==> src/rtl/mem_access_unit_pkg.sv <==
// Shared constants for the load/store bus access unit: FSM encoding,
// RV32I load/store funct3 codes and the default bus timeout.
package mem_access_unit_pkg;

  localparam logic [1:0] ST_IDLE   = 2'd0;
  localparam logic [1:0] ST_ACCESS = 2'd1;
  localparam logic [1:0] ST_DONE   = 2'd2;

  localparam logic [2:0] F3_LB  = 3'd0;
  localparam logic [2:0] F3_LH  = 3'd1;
  localparam logic [2:0] F3_LW  = 3'd2;
  localparam logic [2:0] F3_LBU = 3'd4;
  localparam logic [2:0] F3_LHU = 3'd5;

  localparam logic [2:0] F3_SB = 3'd0;
  localparam logic [2:0] F3_SH = 3'd1;
  localparam logic [2:0] F3_SW = 3'd2;

  localparam logic [7:0] TIMEOUT_DEFAULT = 8'd255;

endpackage

==> src/rtl/mem_store_align.sv <==
// Combinational legality/alignment check plus byte-enable and lane
// replication for one load/store request.
module mem_store_align
  import mem_access_unit_pkg::*;
(
  input  logic        is_store,
  input  logic [2:0]  fu3,
  input  logic [1:0]  addr_lo,
  input  logic [31:0] wdata,
  output logic [3:0]  be,
  output logic [31:0] lane_wdata,
  output logic        misalign
);

  always_comb begin
    be         = 4'b0000;
    lane_wdata = wdata;
    misalign   = 1'b0;
    if (is_store) begin
      case (fu3)
        F3_SB: begin
          be         = 4'b0001 << addr_lo;
          lane_wdata = {4{wdata[7:0]}};
        end
        F3_SH: begin
          be         = 4'b0011 << {addr_lo[1], 1'b0};
          lane_wdata = {2{wdata[15:0]}};
          misalign   = addr_lo[0];
        end
        F3_SW: begin
          be       = 4'b1111;
          misalign = |addr_lo;
        end
        default: misalign = 1'b1;
      endcase
    end else begin
      // Loads always fetch the full word; the load unit picks the lane.
      case (fu3)
        F3_LB, F3_LBU: be = 4'b1111;
        F3_LH, F3_LHU: begin
          be       = 4'b1111;
          misalign = addr_lo[0];
        end
        F3_LW: begin
          be       = 4'b1111;
          misalign = |addr_lo;
        end
        default: misalign = 1'b1;
      endcase
    end
  end

endmodule

==> src/rtl/mem_access_unit.sv <==
// Single-outstanding bus access sequencer: accepts one load/store from the
// control FSM, drives the memory bus until mem_ready or timeout, pulses done.
module mem_access_unit
  import mem_access_unit_pkg::*;
#(
  parameter logic [7:0] TIMEOUT = TIMEOUT_DEFAULT
) (
  input  logic        clock,
  input  logic        reset,
  input  logic        start,
  input  logic        is_store,
  input  logic [2:0]  fu3,
  input  logic [31:0] addr,
  input  logic [31:0] wdata,
  output logic        mem_req,
  output logic        mem_we,
  output logic [31:0] mem_addr,
  output logic [3:0]  mem_be,
  output logic [31:0] mem_wdata,
  input  logic        mem_ready,
  input  logic [31:0] mem_rdata,
  output logic        busy,
  output logic        done,
  output logic [31:0] rdata_word,
  output logic [1:0]  addr_lo,
  output logic        misalign,
  output logic        bus_err,
  output logic [1:0]  fsm_state
);

  // Bus handshake: a transfer completes on the rising edge where mem_req and
  // mem_ready are both 1; request fields stay frozen while mem_req is high.

  logic [1:0]  state;
  logic [7:0]  timer;
  logic [3:0]  be_next;
  logic [31:0] wdata_next;
  logic        misalign_next;
  logic        timeout_hit;

  mem_store_align u_align (
    .is_store   (is_store),
    .fu3        (fu3),
    .addr_lo    (addr[1:0]),
    .wdata      (wdata),
    .be         (be_next),
    .lane_wdata (wdata_next),
    .misalign   (misalign_next)
  );

  assign timeout_hit = (timer == (TIMEOUT - 8'd1));
  assign busy        = (state != ST_IDLE);
  assign fsm_state   = state;

  always_ff @(posedge clock) begin
    if (!reset) begin
      state      <= ST_IDLE;
      timer      <= 8'd0;
      mem_req    <= 1'b0;
      mem_we     <= 1'b0;
      mem_addr   <= 32'd0;
      mem_be     <= 4'd0;
      mem_wdata  <= 32'd0;
      done       <= 1'b0;
      rdata_word <= 32'd0;
      addr_lo    <= 2'd0;
      misalign   <= 1'b0;
      bus_err    <= 1'b0;
    end else begin
      case (state)
        ST_IDLE: begin
          done     <= 1'b0;
          misalign <= 1'b0;
          bus_err  <= 1'b0;
          if (start) begin
            addr_lo <= addr[1:0];
            if (misalign_next) begin
              // Illegal requests never reach the bus.
              state    <= ST_DONE;
              done     <= 1'b1;
              misalign <= 1'b1;
            end else begin
              state     <= ST_ACCESS;
              timer     <= 8'd0;
              mem_req   <= 1'b1;
              mem_we    <= is_store;
              mem_addr  <= {addr[31:2], 2'b00};
              mem_be    <= be_next;
              mem_wdata <= wdata_next;
            end
          end
        end

        ST_ACCESS: begin
          if (mem_ready) begin
            state   <= ST_DONE;
            done    <= 1'b1;
            mem_req <= 1'b0;
            mem_we  <= 1'b0;
            if (!mem_we) begin
              rdata_word <= mem_rdata;
            end
          end else if (timeout_hit) begin
            state   <= ST_DONE;
            done    <= 1'b1;
            bus_err <= 1'b1;
            mem_req <= 1'b0;
            mem_we  <= 1'b0;
          end else begin
            timer <= timer + 8'd1;
          end
        end

        ST_DONE: begin
          state    <= ST_IDLE;
          done     <= 1'b0;
          misalign <= 1'b0;
          bus_err  <= 1'b0;
        end

        default: begin
          state   <= ST_IDLE;
          done    <= 1'b0;
          mem_req <= 1'b0;
          mem_we  <= 1'b0;
        end
      endcase
    end
  end

endmodule

==> config.mk <==
export PLATFORM = ihp-sg13g2
export DESIGN_NAME = mem_access_unit
export DESIGN_NICKNAME = d
export VERILOG_FILES = /design/src/rtl/mem_access_unit_pkg.sv /design/src/rtl/mem_store_align.sv /design/src/rtl/mem_access_unit.sv
export SDC_FILE = /design/constraint.sdc
export NUM_CORES = 1
export LEC_CHECK = 0
export BUFFER_PORTS_ARGS = -buffer_cell sg13g2_buf_2
export CORE_UTILIZATION = 25
export CTS_CLUSTER_DIAMETER = 100
export CTS_CLUSTER_SIZE = 7
export DETAILED_ROUTE_END_ITERATION = 16
export PLACE_DENSITY_LB_ADDON = 0.1
export RECOVER_POWER = 25
export REMOVE_ABC_BUFFERS = 1
export SYNTH_ARGS = -nofsm -noshare
export SYNTH_HDL_FRONTEND = slang
export SYNTH_SLANG_ARGS = --single-unit
==> constraint.sdc <==
create_clock -name clock -period 1.6 [get_ports clock]
set_input_delay 0.32 -clock clock [delete_from_list [all_inputs] [get_ports clock]]
set_output_delay 0.32 -clock clock [all_outputs]
set_load 0.01 [all_outputs]
==> ihp-sg13g2_excerpts/config.mk <==
# Some lines of ihp-sg13g2/config.mk
# A value set with ?= is a default, which the design's own settings replace.
export DONT_USE_CELLS += \
sg13g2_lgcp_1 \
sg13g2_sighold \
sg13g2_slgcp_1 \
sg13g2_dfrbp_2
export MIN_ROUTING_LAYER    ?= Metal2
export MAX_ROUTING_LAYER    ?= Metal5
==> ihp-sg13g2_excerpts/tech.lef <==
# Some lines of ihp-sg13g2/lef/sg13g2_tech.lef
LAYER Metal2
  TYPE ROUTING ;
  DIRECTION VERTICAL ;
  PITCH 0.48 ;
  WIDTH 0.20 ;
END Metal2
LAYER Metal3
  TYPE ROUTING ;
  DIRECTION HORIZONTAL ;
  PITCH 0.42 ;
  WIDTH 0.20 ;
END Metal3
LAYER Metal4
  TYPE ROUTING ;
  DIRECTION VERTICAL ;
  PITCH 0.48 ;
  WIDTH 0.20 ;
END Metal4
LAYER Metal5
  TYPE ROUTING ;
  DIRECTION HORIZONTAL ;
  PITCH 0.42 ;
  WIDTH 0.20 ;
END Metal5
# Some lines of ihp-sg13g2/lef/sg13g2_stdcell.lef
SITE CoreSite
  CLASS CORE ;
  SIZE 0.48 BY 3.78 ;
END CoreSite
==> ihp-sg13g2_excerpts/setRC.tcl <==
# Some lines of ihp-sg13g2/setRC.tcl
# kohm/um and pF/um, for estimates until the routed wires are extracted.
set_layer_rc -layer Metal2 -resistance 2.53519E-03 -capacitance 1.69121E-04
set_layer_rc -layer Metal3 -resistance 1.54329E-03 -capacitance 1.82832E-04
set_layer_rc -layer Metal4 -resistance 6.31424E-04 -capacitance 1.66454E-04
set_layer_rc -layer Metal5 -resistance 6.84051E-04 -capacitance 8.57431E-05
set_wire_rc -signal -resistance 2.07259E-03 -capacitance 1.73072E-04
set_wire_rc -clock -resistance 2.48603E-03 -capacitance 1.44812E-04
==> ihp-sg13g2_excerpts/cells.lib <==
/* Excerpt of the cell library that the flow read, with its values unchanged. Cells: for some kinds
   of gate, the type with the most instances after synthesis of the first run. It also covers part
   of the worst setup path after layout of the first run. Delay tables are given for some arcs of
   that path. The other tables are samples, cut to their first index points. Everything else is left
   out. */
/* ihp-sg13g2/lib/sg13g2_stdcell_typ_1p20V_25C.lib */
library (sg13g2_stdcell_typ_1p20V_25C) {
  delay_model : table_lookup;
  capacitive_load_unit (1,pf);
  leakage_power_unit : "1pW";
  time_unit : "1ns";
  voltage_unit : "1V";
  nom_temperature : 25;
  nom_voltage : 1.2;
  operating_conditions (sg13g2_stdcell_typ_1p20V_25C) {
    process : 1;
    temperature : 25;
    voltage : 1.2;
  }
  power_lut_template (POWER_7x7ds1) {
    variable_1 : input_transition_time;
    variable_2 : total_output_net_capacitance;
  }
  lu_table_template (TIMING_DELAY_7x7ds1) {
    variable_1 : input_net_transition;
    variable_2 : total_output_net_capacitance;
  }
  power_lut_template (passive_POWER_7x1ds1) {
    variable_1 : input_transition_time;
  }
  cell (sg13g2_a21oi_1) {
    area : 9.072;
    cell_leakage_power : 114.477;
    pin (Y) {
      direction : "output";
      function : "!((A1*A2)+B1)";
      max_capacitance : 0.3;
    }
    pin (A1) {
      direction : "input";
      capacitance : 0.00301392;
    }
    pin (A2) {
      direction : "input";
      capacitance : 0.00304949;
    }
    pin (B1) {
      direction : "input";
      capacitance : 0.00287829;
    }
  }
  cell (sg13g2_buf_2) {
    area : 9.072;
    pin (X) {
      direction : "output";
      function : "A";
      max_capacitance : 0.6;
      timing () {
        related_pin : "A";
        timing_sense : positive_unate;
        timing_type : combinational;
        cell_rise (TIMING_DELAY_7x7ds1) {
          index_1 ("0.0186, 0.0966, 0.174, 0.3294, 0.6408, 1.263, 2.5074");
          index_2 ("0.001, 0.0468, 0.078, 0.1296, 0.216, 0.36, 0.6");
          values ( \
            "0.0560683, 0.126202, 0.169967, 0.241918, 0.362315, 0.562233, 0.895548", \
            "0.0935084, 0.164723, 0.20844, 0.280341, 0.400506, 0.601202, 0.934418", \
            "0.117733, 0.190429, 0.234213, 0.306203, 0.42641, 0.626761, 0.960431", \
            "0.152792, 0.229717, 0.272788, 0.344359, 0.46425, 0.664215, 0.997503", \
            "0.200937, 0.287749, 0.330368, 0.401223, 0.520785, 0.719891, 1.05289", \
            "0.26609, 0.368462, 0.411913, 0.48229, 0.601108, 0.800279, 1.13212", \
            "0.354724, 0.48041, 0.528316, 0.600564, 0.719995, 0.917843, 1.24889" \
          );
        }
      }
    }
    pin (A) {
      direction : "input";
      capacitance : 0.00261926;
    }
  }
  cell (sg13g2_dfrbpq_1) {
    area : 48.9888;
    cell_leakage_power : 510.516;
    pin (Q) {
      direction : "output";
      function : "IQ";
      max_capacitance : 0.3;
      timing () {
        related_pin : "CLK";
        timing_sense : non_unate;
        timing_type : rising_edge;
        cell_rise (TIMING_DELAY_7x7ds1) {
          index_1 ("0.0186, 0.0966, 0.174, 0.3294, 0.6408, 1.263, 2.5074");
          index_2 ("0.001, 0.0234, 0.039, 0.0648, 0.108, 0.18, 0.3");
          values ( \
            "0.156312, 0.221556, 0.264872, 0.336742, 0.456284, 0.655461, 0.98727", \
            "0.193883, 0.259702, 0.303134, 0.374646, 0.494267, 0.693571, 1.02603", \
            "0.219552, 0.28525, 0.328671, 0.400172, 0.519756, 0.718981, 1.05283", \
            "0.258003, 0.323679, 0.367198, 0.438686, 0.558207, 0.75734, 1.0894", \
            "0.313349, 0.378983, 0.422406, 0.494019, 0.613563, 0.812697, 1.14462", \
            "0.389671, 0.455303, 0.498808, 0.570266, 0.689911, 0.889149, 1.22102", \
            "0.492522, 0.55849, 0.601935, 0.673454, 0.793027, 0.992345, 1.32417" \
          );
        }
      }
    }
    pin (CLK) {
      direction : "input";
      capacitance : 0.00276968;
      internal_power () {
        rise_power (passive_POWER_7x1ds1) {
          index_1 ("0.0186, 0.0966");
          values ( \
            "0.0110468, 0.0106605" \
          );
        }
      }
    }
    pin (D) {
      direction : "input";
      capacitance : 0.00141962;
    }
    pin (RESET_B) {
      direction : "input";
      capacitance : 0.00508666;
    }
    ff (IQ,IQN) {
      clear : "RESET_B'";
      clocked_on : "CLK";
      next_state : "D";
    }
  }
  cell (sg13g2_nand2_1) {
    area : 7.2576;
    cell_leakage_power : 81.2456;
    pin (Y) {
      direction : "output";
      function : "!(A*B)";
      max_capacitance : 0.3;
      internal_power () {
        related_pin : "B";
        rise_power (POWER_7x7ds1) {
          index_1 ("0.0186, 0.0966");
          index_2 ("0.001, 0.0234, 0.039");
          values ( \
            "0.00191815, 0.00206323, 0.00203896", \
            "0.00176814, 0.00192937, 0.00193448" \
          );
        }
      }
    }
    pin (A) {
      direction : "input";
      capacitance : 0.00288593;
    }
    pin (B) {
      direction : "input";
      capacitance : 0.00297812;
    }
  }
  cell (sg13g2_nor2_1) {
    area : 7.2576;
    cell_leakage_power : 82.9235;
    pin (Y) {
      direction : "output";
      function : "!(A+B)";
      max_capacitance : 0.3;
    }
    pin (A) {
      direction : "input";
      capacitance : 0.00304068;
    }
    pin (B) {
      direction : "input";
      capacitance : 0.00291906;
    }
  }
}
* Word-level counts from Yosys, hierarchy flattened
Cells that the tools add are included.
** Storage, ports and cells
- Output and inout port bits :: 110
- Bits in writable memories :: 0
- Bits in registers :: 115
- Logic and storage cells :: 83
- Bits of input ports :: 104
- Memories kept :: 0
- Latch bits :: 0
- Bits in read-only memories :: 0
** Operators by class
- Bitwise logic cells :: 3
- Reduce and logical (&&, ||, !) cells :: 18
- Add/sub/neg operators :: 1
- Div/mod/pow operators :: 0
- $mul :: 0
- Shift-type cells :: 2
- Equality and inequality tests :: 13
- Order comparisons :: 0
- Mux-type cells :: 34
** Operator list (count)
- 32-bit one-hot mux with 2 select lines :: 1
- 32-bit two-way mux :: 1
- 8-bit two-way mux :: 4
- 8-bit one-hot mux with 2 select lines :: 1
- 1-bit two-way mux :: 12
- 1-bit one-hot mux with 3 select lines :: 4
- 4-bit one-hot mux with 3 select lines :: 1
- 2-bit inequality test, second input constant :: 5
- 3-bit AND reduction :: 3
- 8-bit by 1-bit adder with 8-bit output, second input constant :: 1
- 8-bit equality test, second input constant :: 1
- 2-bit two-way mux :: 4
- 4-bit two-way mux :: 2
- 2-bit nonzero test :: 4
- 2-bit OR reduction :: 4
- 3-bit equality test, second input constant :: 2
- 1-bit one-hot mux with 2 select lines :: 3
- 5-bit AND reduction :: 1
- 5-bit OR reduction :: 1
- 2-bit one-hot mux with 2 select lines :: 1
- 2-bit AND reduction :: 2
- 4-bit AND reduction :: 1
- 1-bit by 2-bit << shifter with 4-bit output, first input constant :: 1
- 2-bit by 2-bit << shifter with 4-bit output, first input constant :: 1
- other kinds (8) :: 10

* Longest topological paths before layout
Gate-level depths: netlist of the first run.
- Depth in word-level cells :: 7
- Gate-level depth with buffers :: 10
- Depth with buffers taken out :: 5

* Hierarchy
From an unflattened synthesis of the first run, not the netlist that was laid out.
** Second synthesis, totals
- Cells, all modules :: 594
- Area, all modules :: 10069.8 um^2
** Modules (own cells, without submodules)
- mem_access_unit :: instances 1, seq. area each 5633.7 um^2, area each 9175.3 um^2, cells an instance 530
- mem_store_align :: instances 1, seq. area each 0.0 um^2, area each 894.5 um^2, cells an instance 64

* Worst setup path after synthesis of the first run
No wires, ideal clock.
- Kind :: input to register
- From :: input port fu3[0]
- To :: register mem_wdata[13]
- Setup time :: 127 ps
- Setup slack :: 371 ps
- Buffers on the path :: 3
- Required time :: 1473 ps
- Cell stages on the path :: 8
- Arrival :: 1101 ps
- Cells stage by stage :: buf_8 -> a221oi_1 -> or2_1 -> nand2_2 -> buf_4 -> buf_8 -> or3_1 -> a21oi_2
** On the way
- Word-level cells in the longest chain between the ends :: 6
- Elaborated cells between the ends (all ways) :: 14
- Classes of those cells :: eq/ne: 4; mux: 5; bitwise: 1; reduce/logical: 4
** Ends and longest elaborated chain
- start: declaration :: RTL line mem_access_unit.sv:12 : input logic [2:0] fu3,
- 3-bit by 1-bit equality test with 1-bit output, or another cell as far along :: RTL line mem_store_align.sv:20, mem_store_align.sv:38
- 2-bit OR reduction
- 1-bit one-hot mux with 3 select lines :: RTL line mem_store_align.sv:38 : case (fu3)
- 1-bit two-way mux :: RTL line mem_store_align.sv:19 : if (is_store) begin
- 1-bit inverter (no line)
- 3-bit AND reduction (no line)
- end signal: assignment :: RTL line mem_access_unit.sv:89 : mem_wdata <= wdata_next;
- end: declaration :: RTL line mem_access_unit.sv:19 : output logic [31:0] mem_wdata,
Parallel ways exist; a longest one is shown, timed or not.
A chain may end at the register's enable or synchronous reset.

* Worst setup path in the final report of the first run
- From :: register timer[4]
- To :: register timer[0]
** On the way
- Word-level cells in the longest chain between the ends :: 3
** Ends and longest elaborated chain
- start: declaration :: RTL line mem_access_unit.sv:35 : logic [7:0] timer;
- start signal: assignment :: RTL line mem_access_unit.sv:110 : timer <= timer + 8'd1;
- 8-bit equality test :: RTL line mem_access_unit.sv:51 : assign timeout_hit = (timer == (TIMEOUT - 8'd1));
- 2-bit inequality test (no line)
- 5-bit AND reduction (no line)
Every way passes these cells.

* The excerpt's cells in the synthesized netlist of the first run
** Instances and area
- nand2_1 :: count 132, area of all instances 958.0 um^2
- dfrbpq_1 :: count 115, area of all instances 5633.7 um^2
- a21oi_1 :: count 94, area of all instances 852.8 um^2
- nor2_1 :: count 47, area of all instances 341.1 um^2
- buf_2 :: count 18, area of all instances 163.3 um^2
- types not in the excerpt (29) :: count 194, area of all instances 2255.2 um^2
- all cells :: count 600, area of all instances 10204.1 um^2

* Slew, load and delay along the final worst setup path of the first run
Extracted parasitics: loads include the wires, and delays are computed at the effective capacitance, not at the whole load.
** Start of the path
- Kind :: register to register
- Launch clock arrival :: 0.3662 ns
** Arc by arc
- dfrbpq_1 :: timing arc CLK -> Q, transitions rise -> rise, input wire delay 0.0000 ns, slew at the input 0.0236 ns, output load 0.0217 pF, cell delay 0.2189 ns, arrival at the output 0.5851 ns
- and3_1 :: timing arc B -> X, transitions rise -> rise, input wire delay 0.0003 ns, slew at the input 0.0951 ns, output load 0.0218 pF, cell delay 0.1996 ns, arrival at the output 0.7849 ns
- nand4_1 :: timing arc D -> Y, transitions rise -> fall, input wire delay 0.0003 ns, slew at the input 0.1038 ns, output load 0.0173 pF, cell delay 0.2424 ns, arrival at the output 1.0276 ns
- a22oi_1 :: timing arc B1 -> Y, transitions fall -> rise, input wire delay 0.0004 ns, slew at the input 0.2191 ns, output load 0.0038 pF, cell delay 0.1373 ns, arrival at the output 1.1653 ns
- buf_2 :: timing arc A -> X, transitions rise -> rise, input wire delay 0.0000 ns, slew at the input 0.1029 ns, output load 0.0215 pF, cell delay 0.1271 ns, arrival at the output 1.2924 ns
- buf_1 :: timing arc A -> X, transitions rise -> rise, input wire delay 0.0007 ns, slew at the input 0.0557 ns, output load 0.0293 pF, cell delay 0.1477 ns, arrival at the output 1.4409 ns
- mux2_1 :: timing arc A1 -> X, transitions rise -> rise, input wire delay 0.0001 ns, slew at the input 0.1251 ns, output load 0.0030 pF, cell delay 0.1219 ns, arrival at the output 1.5628 ns
- and2_1 :: timing arc B -> X, transitions rise -> rise, input wire delay 0.0000 ns, slew at the input 0.0361 ns, output load 0.0022 pF, cell delay 0.0813 ns, arrival at the output 1.6442 ns
** End of the path
- Arrival :: 1.6442 ns
- Required time :: 1.8482 ns
- Setup slack :: 0.2040 ns

==> flow_summary_export.csv, run 1 <==
group,metric,value,unit
outcome,status,"finished, violations left",
outcome,failed_checks,"fanout limit",
power,power.density_cell_area,607.0,mW/mm²
yosys,synth_cell_type_count,34,
worst_setup_path,crit-reg2reg-capture,"timer[0]$_SDFFE_PN0P_",
drt,route.vias.total,4988,
grt,grt_first_pass_wirelength,38710,µm
power,vdd.ir_drop.worst,8.307,mV
worst_setup_path,critical_path.max_fanout,6,
yosys,yosys_warnings,1,
worst_setup_path,cp.arrival,1640,ps
yosys,ys_ff_latch,115,
worst_setup_path,timing.critical_path.slowest_cell_delay,240,ps
yosys,yosysTopAreaCell,"sg13g2_dfrbpq_1",
drt,routedLengthmetal2,13310,µm
yosys,synth_top_cells_by_count,"sg13g2_nand2_1, sg13g2_dfrbpq_1, sg13g2_a21oi_1",
clock_tree,clk_path_buf_depth,3,
finish,final_area,0.01452,mm²
worst_setup_path,path_cells,"and3_1 > nand4_1 > a22oi_1 > buf_2 > buf_1 > mux2_1 > and2_1",
timing,number_of_max_fanout_violations_in_the_final_report,1,
worst_hold_path,worstHoldEndpoint,"mem_addr[4]$_SDFFE_PN0P_",
yosys,yosys.cell_count.top_type,"sg13g2_nand2_1",
grt,first_global_vias,5534,
drt,drt_drc_violations_left,0,
worst_hold_path,number_of_instances_on_the_worst_hold_path,3,
drt,routed_wl,25970,µm
worst_hold_path,worst_hold_startpoint,"addr[4]",
drt,drt_iter0_markers,187,
floorplan,die_area,0.05618,mm²
worst_setup_path,cp_num_buf_inv,2,
clock_tree,tritoncts_clock_tree,"built",
worst_setup_path,critPathCaptureType,"flop",
drt,wl_per_cell,25.53,µm
worst_setup_path,critical_path_cell_count,7,
worst_setup_path,critical-path-slowest-cell,"sg13g2_nand4_1",
worst_setup_path,timing.rr.start,"timer[4]$_SDFFE_PN0P_",
finish,n_antenna_cell,0,
worst_setup_path,r2r.worst_path.cells,7,
drt,final_antenna_net_count,0,
drt,metal4_length,109,µm
drt,drt-pass1-iter-count,4,
placement,placement.io_buffers,211,
floorplan,core_area,0.04039,mm²
timing,worstMarginPinSlew,323.7,ps
clock_tree,clk_transition_reported_paths,20,ps
yosys,count_of_mapped_cells_out_of_synthesis,600,
finish,final_nets,1110,
yosys,avgSynthCellArea,17.01,µm²
clock_tree,cts_root_buf,"sg13g2_buf_8",
placement,globalplace.congestion,0.5163,
yosys,synth_top_cells_by_area,"sg13g2_dfrbpq_1, sg13g2_nand2_1, sg13g2_a21oi_1, sg13g2_nand2b_1, sg13g2_nor2_1",
floorplan,initial_utilization,25.27,%
timing,post-route-period-util,87.25,%
clock_tree,post_cts_hold_buffer_count,0,
grt,grt_antenna_before_repair,0,
worst_hold_path,min_path_type,"primary input to flop",
grt,grt_util_all_layers,6.121,%
timing,fmaxAchievable,716.3,MHz
floorplan,vertical_extent_of_the_die,237.0,µm
run,max_cap_violations,0,
clock_tree,worstSkewPairLatency,380,ps
placement,placedInstanceArea,0.01302,mm²
worst_setup_path,critPathRequiredTime,1850,ps
clock_tree,cts_sinks,115,
yosys,post_synth_instance_area,0.01020,mm²
timing,timing.final.hold_violations,0,
timing,slew_headroom,87.09,%
drt,viasPerCell,4.905,
timing,layout_min_cycle_time,1396,ps
floorplan,n_tap_cell,0,
grt,maximum_number_of_pins_on_one_net_before_global_route_repair,17,
placement,dp_hpwl,20880,µm
worst_setup_path,worstSetupStartpointType,"flop",
timing,maxSlewViolCount,0,
drt,dr_wl_metal3,12550,µm
yosys,synth_flop_cell,"sg13g2_dfrbpq_1",
floorplan,pin_count,214,
worst_setup_path,cp_top_family,"simple AND/OR/NAND/NOR gates",
timing,rsz0062_at_grt,"no",
timing,fin_skew,16.13,ps
clock_tree,cts_htree_levels,5,
yosys,synth_largest_type_area_fraction,55.21,%
timing,finalHoldWorstSlack,110.1,ps
yosys,synth.yosys.seq_area_share,55.21,%
finish,post-route-util,35.94,%
grt,grt_remaining_overflow,0,
worst_setup_path,crit_type,"flop to flop",
floorplan,fp-row-count,53,
finish,area_growth_syn_to_layout,42.27,%
worst_setup_path,regToRegSetupSlack,200,ps
clock_tree,total_cts_buffers,49,
power,total_leakage_power,1683,nW
finish,post_route_cells_drive_above_1_share,24.58,%
floorplan,die-width,237.0,µm
timing,setup_viol_count_final,0,
-- worst reg2reg max path, stage by stage, from the launching register on --
cell and delay, ps:
sg13g2_dfrbpq_1 220, sg13g2_and3_1 200, sg13g2_nand4_1 240, sg13g2_a22oi_1 140, sg13g2_buf_2 130, sg13g2_buf_1 150
sg13g2_mux2_1 120, sg13g2_and2_1 80
-- layout make-up --
cell class	count	area [µm²]
Clock buffer	49	1504
Sequential cell	115	5634
Timing Repair Buffer	290	2500
Multi-Input combinational cell	426	3919
Inverter	7	39.92
Fill cell	2708	25870
Tie cell	117	849.1
Clock inverter	13	70.76
-- where the power goes --
group | total, mW | switching [mW] | internal (mW)
Clock | 4.19 | 1.21 | 2.98
Sequential | 4.08 | 0.0397 | 4.04
Combinational | 0.541 | 0.299 | 0.241
Total | 8.81 | 1.55 | 7.26
-- worst max-delay path by stage --
| stage | startpoint | to | slack [ps] |
|---|---|---|---|
| floorplan | fsm_state[0]$_SDFFE_PN0P_ | rdata_word[0]$_SDFFE_PN0P_ | -980 |
| global placement | timer[4]$_SDFFE_PN0P_ | timer[0]$_SDFFE_PN0P_ | 70 |
| detailed placement | fu3[0] | mem_wdata[24]$_SDFFE_PN0P_ | 0.01 |
| CTS | timer[4]$_SDFFE_PN0P_ | timer[0]$_SDFFE_PN0P_ | 90 |
| global route | fsm_state[0]$_SDFFE_PN0P_ | mem_wdata[11]$_SDFFE_PN0P_ | 40 |
| finish | timer[4]$_SDFFE_PN0P_ | timer[0]$_SDFFE_PN0P_ | 200 |
-- cells by family after synthesis --
group	Yosys count	synth area share, %
AO/OA/AOI/OAI	132	12.85
buffers and inverters	57	6.206
flip-flops	115	55.21
multiplexers	17	3.023
other	2	0.1422
AND/OR/NAND/NOR	277	22.56
-- repair_timing --
action | 4_1_cts | 5_1_grt
setup buffers | 0 | 2
setup endpoints to repair | 0 | 1
resized for setup | 0 | 0
-- routing by layer --
layer	GRT usage [%]	part of all wire (%)	up-vias
Metal5	0	0	-
Metal1	-	-	2791
Metal2	14.07	51	2181
Metal4	0	0.42	0
Metal3	10.70	48	16
-- layout by cell type (no fill, tap or decap) --
master,netlist,layout
sg13g2_or3_1,16,16
sg13g2_or4_1,1,1
sg13g2_mux2_1,17,17
sg13g2_and3_1,2,2
sg13g2_a22oi_1,2,2
sg13g2_a21o_1,2,2
sg13g2_nand3_1,3,3
sg13g2_tielo,1,2
sg13g2_nand3b_1,1,1
sg13g2_o21ai_1,15,15
sg13g2_nand2_2,1,1
sg13g2_buf_4,7,3
sg13g2_or2_1,2,2
sg13g2_and4_1,2,2
sg13g2_a221oi_1,2,2
sg13g2_inv_2,1,1
sg13g2_and2_1,6,6
sg13g2_nor2_2,5,4
sg13g2_inv_1,6,19
sg13g2_nor2_1,47,48
sg13g2_nor2b_1,5,5
sg13g2_buf_16,0,16
sg13g2_dfrbpq_1,115,115
sg13g2_buf_1,16,113
sg13g2_a21oi_1,94,94
sg13g2_nor4_2,1,1
sg13g2_nor4_1,1,1
sg13g2_buf_8,9,37
sg13g2_nand4_1,2,2
sg13g2_a21oi_2,17,17
sg13g2_tiehi,1,115
sg13g2_nand2b_1,38,38
sg13g2_nor3_1,12,12
sg13g2_buf_2,18,170
sg13g2_nand2_1,132,132
-- registers in the layout (all words and copies together), names as in the netlist --
name,flops
misalign,1
mem_be,4
done,1
bus_err,1
fsm_state,2
mem_addr,30
addr_lo,2
mem_wdata,32
rdata_word,32
mem_we,1
timer,8
mem_req,1
-- stage by stage --
stage	std cells	worst slack [ps]	power [mW]	setup TNS, ps
2_1_floorplan	665	-980.4	4.355	-31580
3_3_place_gp	952	66.34	4.673	0
3_5_place_dp	953	0.01221	4.669	0
4_1_cts	1015	88.52	8.919	0
5_1_grt	1017	43.12	9.152	0
6_report	1017	204.0	8.812	0
Power figures use the tool's default switching activity.
==> run 2, diff against run 1 <==
Settings changed: BUFFER_PORTS_ARGS -buffer_cell sg13g2_buf_2 to default, DONT_BUFFER_PORTS from default to 1.
==> run 2 against run 1 <==
Worst setup slack lost 19 ps. Largest cell class unchanged. Utilization is 4.8 points lower. Cell count fell by 22%. Fmax is 1.3% lower. Worst hold slack worse by 65 ps. The run still ends with fanout limit unresolved. Clock-buffer cell count unchanged. Combinational power shrank 39%.
==> flow_summary_export.csv, run 2 (synthesis gave the netlist of run 1 again) <==
group,metric,value,unit
power,vdd.ir_drop.worst,10.64,mV
drt,drt_iter0_markers,151,
drt,dr_wl_metal3,11980,µm
worst_hold_path,number_of_instances_on_the_worst_hold_path,1,
timing,timing.final.hold_violations,0,
outcome,status,"finished, violations left",
worst_setup_path,timing.rr.start,"timer[4]$_SDFFE_PN0P_",
timing,post-route-period-util,88.41,%
drt,wl_per_cell,31.73,µm
clock_tree,clk_transition_reported_paths,20,ps
finish,final_area,0.01258,mm²
worst_setup_path,regToRegSetupSlack,190,ps
clock_tree,cts_htree_levels,5,
power,final_power,8.627,mW
worst_hold_path,worst_hold_startpoint,"reset",
clock_tree,worstSkewPairLatency,360,ps
finish,post-route-util,31.14,%
finish,final_common_cell,"sg13g2_nand2_1",
worst_hold_path,min_path_type,"primary input to flop",
drt,drt_drc_violations_left,0,
outcome,failed_checks,"fanout limit",
drt,routed_wl,25190,µm
timing,rsz0062_at_grt,"no",
floorplan,core_area,0.04039,mm²
grt,grt_first_pass_wirelength,36880,µm
worst_setup_path,critical_path.max_fanout,6,
drt,routedLengthmetal2,13060,µm
floorplan,fp-row-count,53,
drt,route.vias.total,4365,
timing,layout_min_cycle_time,1415,ps
grt,grt_antenna_before_repair,0,
clock_tree,post_cts_hold_buffer_count,0,
clock_tree,buffer_count_from_post_cts_setup_fixing,0,
worst_setup_path,r2r.worst_path.cells,6,
run,max_cap_violations,0,
clock_tree,cts_root_buf,"sg13g2_buf_8",
finish,n_antenna_cell,0,
finish,area_growth_syn_to_layout,23.26,%
grt,maximum_number_of_pins_on_one_net_before_global_route_repair,17,
timing,fin_skew,3.478,ps
floorplan,die-width,237.0,µm
worst_setup_path,critPathRequiredTime,1840,ps
drt,drt-pass1-iter-count,4,
worst_hold_path,worstHoldEndpoint,"timer[0]$_SDFFE_PN0P_",
grt,grt_remaining_overflow,0,
clock_tree,total_cts_buffers,49,
floorplan,pin_count,214,
worst_setup_path,critPathCaptureType,"flop",
grt,grt_util_all_layers,5.926,%
timing,slew_headroom,89.55,%
timing,setup_viol_count_final,0,
worst_setup_path,worstSetupStartpointType,"flop",
placement,placement.io_buffers,0,
placement,globalplace.congestion,0.5189,
drt,viasPerCell,5.497,
worst_setup_path,cp.arrival,1650,ps
worst_setup_path,crit_type,"flop to flop",
timing,worstMarginPinSlew,262.0,ps
finish,reg.largest.list,"mem_wdata x32, rdata_word x32, mem_addr x30",
clock_tree,tritoncts_clock_tree,"built",
finish,count_of_filler_cells_inserted_in_the_layout,2726,
timing,final.setup.tns,0,ps
finish,final_nets,887,
power,total_leakage_power,1788,nW
finish,post_route_cells_drive_above_1_share,10.83,%
timing,number_of_max_fanout_violations_in_the_final_report,1,
clock_tree,ctsResizeCount,0,
finish,final_cell_mix,"sg13g2_nand2_1, sg13g2_dfrbpq_1, sg13g2_tiehi, sg13g2_a21oi_1, sg13g2_buf_1",
worst_setup_path,crit-reg2reg-capture,"timer[5]$_SDFFE_PN0P_",
floorplan,die_area,0.05618,mm²
floorplan,vertical_extent_of_the_die,237.0,µm
placement,placedInstanceArea,0.01101,mm²
placement,dp_hpwl,20370,µm
clock_tree,cts_sinks,115,
grt,first_global_vias,4663,
floorplan,n_tap_cell,0,
drt,final_antenna_net_count,0,
drt,routed.top_layer,"Metal4",
timing,fmaxAchievable,706.9,MHz
power,power.density_cell_area,685.9,mW/mm²
timing,maxSlewViolCount,0,
clock_tree,clk_path_buf_depth,3,
floorplan,initial_utilization,25.27,%
drt,metal4_length,148,µm
-- run 2: changes by cell type in the layout (fill, tap and decap cells not counted), sizes merged --
cell	previous run	this run
buf	339	116
-- run 2: how the worst max path moves through the flow --
stage                                   start                          to  slack, ps  cells after the start
floorplan           fsm_state[0]$_SDFFE_PN0P_  rdata_word[0]$_SDFFE_PN0P_       -980                      4
global placement        timer[4]$_SDFFE_PN0P_       timer[6]$_SDFFE_PN0P_        130                      6
detailed placement                     fu3[2]   mem_addr[19]$_SDFFE_PN0P_        160                      8
CTS                     timer[4]$_SDFFE_PN0P_       timer[5]$_SDFFE_PN0P_        160                      6
global route            timer[4]$_SDFFE_PN0P_       timer[3]$_SDFFE_PN0P_         10                      6
finish                  timer[4]$_SDFFE_PN0P_       timer[5]$_SDFFE_PN0P_        190                      6
-- run 2: cell type report --
cell class | count | area, µm² | share of cell area [%]
timing repair buffer | 67 | 560.7 | 4.458
sequential | 115 | 5634 | 44.79
clock inverter | 13 | 70.76 | 0.5626
inverter | 7 | 39.92 | 0.3174
clock buffer | 49 | 1504 | 11.96
tie | 117 | 849.1 | 6.751
multi-input combinational | 426 | 3919 | 31.16
-- run 2: metal layers --
layer	global-route usage (%)	vias to the layer above
Metal1	-	2349
Metal2	14.04	1984
Metal3	10.03	32
Metal4	0	0
Metal5	0	-
-- run 2: critical path: stages, from the launching register on --
cell	delay, ps
sg13g2_dfrbpq_1	210
sg13g2_and3_1	190
sg13g2_nand4_1	220
sg13g2_a22oi_1	280
sg13g2_buf_1	210
sg13g2_o21ai_1	100
sg13g2_a21oi_1	70
-- run 2: per-stage QoR --
| step | hold WS [ps] | worst slack, ps | cells |
|---|---|---|---|
| after floorplan | 269.0 | -980.4 | 665 |
| after global placement | 300.7 | 133.5 | 732 |
| after detailed placement | 297.9 | 155.0 | 732 |
| after CTS | 23.77 | 156.4 | 794 |
| after global routing | 17.49 | 14.03 | 794 |
| final | 44.82 | 185.4 | 794 |
-- run 2: power breakdown --
group,internal (mW),total [mW],switching (mW)
Sequential,4.04,4.12,0.0828
Combinational,0.128,0.332,0.203
Clock,2.98,4.17,1.19
==> run 3, diff against run 2 <==
Settings changed: MAX_ROUTING_LAYER from default to Metal4, REMOVE_ABC_BUFFERS 1 to default.
Clock period 1.6 ns to 1.16 ns, I/O delays scaled along.
==> run 3 against run 2 <==
The run still ends with fanout limit unresolved. Clock-buffer cell count stayed put. Combinational power increased by 120%. Routed wire length rose by 7.6%.
==> flow_summary_export.csv, run 3 (synthesis gave the netlist of run 1 again) <==
group,metric,value,unit
outcome,status,"finished, violations left",
outcome,failed_checks,"fanout limit",
power,total_leakage_power,1710,nW
finish,area_growth_syn_to_layout,41.47,%
power,power.density_cell_area,843.0,mW/mm²
finish,final_nets,999,
worst_setup_path,critPathLaunch,"fsm_state[1]$_SDFFE_PN0P_",
worst_setup_path,critPathCaptureType,"flop",
drt,routed_wl,27090,µm
grt,global_route.usage.metal4,0,%
worst_setup_path,crit-reg2reg-capture,"timer[2]$_SDFFE_PN0P_",
placement,globalplace.congestion,0.6296,
floorplan,pin_count,214,
power,final_power,12.17,mW
placement,dp_hpwl,21190,µm
timing,finalHoldWorstSlack,61.89,ps
grt,first_global_vias,5090,
worst_setup_path,worstSetupEndpoint,"timer[2]$_SDFFE_PN0P_",
drt,viasPerCell,5.297,
worst_setup_path,regToRegSetupSlack,50,ps
drt,drt-pass1-iter-count,4,
floorplan,die-width,237.0,µm
worst_setup_path,critPathRequiredTime,1400,ps
floorplan,initial_utilization,25.27,%
timing,timing.final.hold_violations,0,
timing,setup_viol_count_final,0,
worst_setup_path,r2r.worst_path.cells,7,
timing,layout_min_cycle_time,1109,ps
clock_tree,worstSkewPairLatency,370,ps
clock_tree,total_cts_buffers,49,
drt,wl_per_cell,29.90,µm
clock_tree,clk_path_buf_depth,3,
clock_tree,cts_htree_levels,5,
clock_tree,clk_transition_reported_paths,20,ps
finish,reg.largest.list,"mem_wdata x32, rdata_word x32, mem_addr x30",
floorplan,fp-row-count,53,
grt,grt_first_pass_wirelength,39230,µm
timing,post-route-period-util,95.59,%
worst_setup_path,worstSetupStartpointType,"flop",
drt,final_antenna_net_count,0,
placement,placement.io_buffers,0,
timing,worstMarginPinSlew,184.6,ps
finish,post-route-util,35.74,%
drt,drt_drc_violations_left,0,
timing,number_of_max_fanout_violations_in_the_final_report,1,
finish,n_antenna_cell,0,
finish,final_common_cell,"sg13g2_nand2_1",
finish,post_route_cells_drive_above_1_share,14.02,%
floorplan,n_tap_cell,0,
power,vdd.ir_drop.worst,15.58,mV
drt,drt_iter0_markers,196,
clock_tree,cts_root_buf,"sg13g2_buf_8",
worst_setup_path,timing.rr.start,"fsm_state[1]$_SDFFE_PN0P_",
run,max_cap_violations,0,
grt,grt_util_metal3,10.50,%
timing,fmaxAchievable,901.9,MHz
timing,fin_skew,2.464,ps
drt,route.vias.total,4799,
timing,slew_headroom,92.64,%
floorplan,die_area,0.05618,mm²
timing,rsz0062_at_grt,"yes",
floorplan,core_area,0.04039,mm²
finish,count_of_filler_cells_inserted_in_the_layout,2607,
worst_setup_path,critical_path.max_fanout,4,
worst_setup_path,crit_type,"flop to flop",
finish,multiInputGateArea,0.003954,mm²
clock_tree,tritoncts_clock_tree,"built",
grt,maximum_number_of_pins_on_one_net_before_global_route_repair,17,
finish,register_area,0.005643,mm²
grt,busiest_layer,"Metal2",
grt,grt_remaining_overflow,0,
clock_tree,cts_sinks,115,
grt,metal2_usage,15.37,%
worst_hold_path,min_path_type,"primary input to flop",
worst_setup_path,cp.arrival,1350,ps
floorplan,vertical_extent_of_the_die,237.0,µm
grt,grt_util_all_layers,8.774,%
timing,maxSlewViolCount,0,
grt,grt_antenna_before_repair,1,
finish,final_cell_mix,"sg13g2_nand2_1, sg13g2_tiehi, sg13g2_dfrbpq_1, sg13g2_a21oi_1, sg13g2_dlygate4sd3_1",
## run 3: changes by cell type in the layout (fill, tap and decap cells not counted), sizes merged
| cell | change |
|---|---|
| dlygate4sd3 | +74 |
| buf | +38 |
## run 3: what timing repair did
action,CTS,global route
resized for setup,1,24
hold endpoints to repair,80,0
setup endpoints to repair,31,71
pin swaps,2,22
setup buffers,2,10
cloned,0,0
hold buffers,74,0
## run 3: cell type report
cell class              instances  share of cell area [%]
clock buffers                  49                   10.42
clock inverters                13                  0.4902
inverters                       7                  0.2765
multi-input cells             426                   27.39
flip-flops and latches        115                   39.09
tie cells                     117                   5.882
repair buffers                179                   16.45
## run 3: through the flow
| stage | cell area (µm²) | std cells | setup TNS, ps | setup slack (ps) |
|---|---|---|---|---|
| finish | 14440 | 906 | 0 | 51.20 |
| detailed placement | 11430 | 758 | -3383 | -82.40 |
| floorplan | 11040 | 715 | 0 | 19.41 |
| global placement | 11430 | 758 | -1675 | -68.29 |
| CTS | 14240 | 896 | 0 | 3.773 |
| global route | 14440 | 906 | -92.32 | -28.58 |
## run 3: per-layer routing
metal	vias to the layer above	wire length [µm]
Metal1	2566	-
Metal2	2187	14630
Metal3	46	12130
Metal4	0	331
Metal5	-	0
## run 3: worst min-delay path by stage
stage	from	to	slack, ps	cells past startpoint
6_report	fu3[1]	mem_be[2]$_SDFFE_PN0P_	60	3
5_1_grt	is_store	mem_be[2]$_SDFFE_PN0P_	50	3
4_1_cts	is_store	mem_be[2]$_SDFFE_PN0P_	50	3
3_5_place_dp	timer[7]$_SDFFE_PN0P_	timer[7]$_SDFFE_PN0P_	290	1
3_3_place_gp	timer[7]$_SDFFE_PN0P_	timer[7]$_SDFFE_PN0P_	290	1
2_1_floorplan	timer[7]$_SDFFE_PN0P_	timer[7]$_SDFFE_PN0P_	270	1
## run 3: power by group
| part | internal, mW | switching [mW] |
|---|---|---|
| Sequential | 5.57 | 0.111 |
| Combinational | 0.388 | 0.330 |
| Clock | 4.11 | 1.65 |
## run 3: critical path, cell delays in order, from the launching register on
cell	delay, ps
sg13g2_dfrbpq_2	190
sg13g2_nand2b_2	150
sg13g2_nor2_2	120
sg13g2_a22oi_1	80
sg13g2_buf_2	120
sg13g2_buf_1	80
sg13g2_or4_1	190
sg13g2_a21oi_2	60
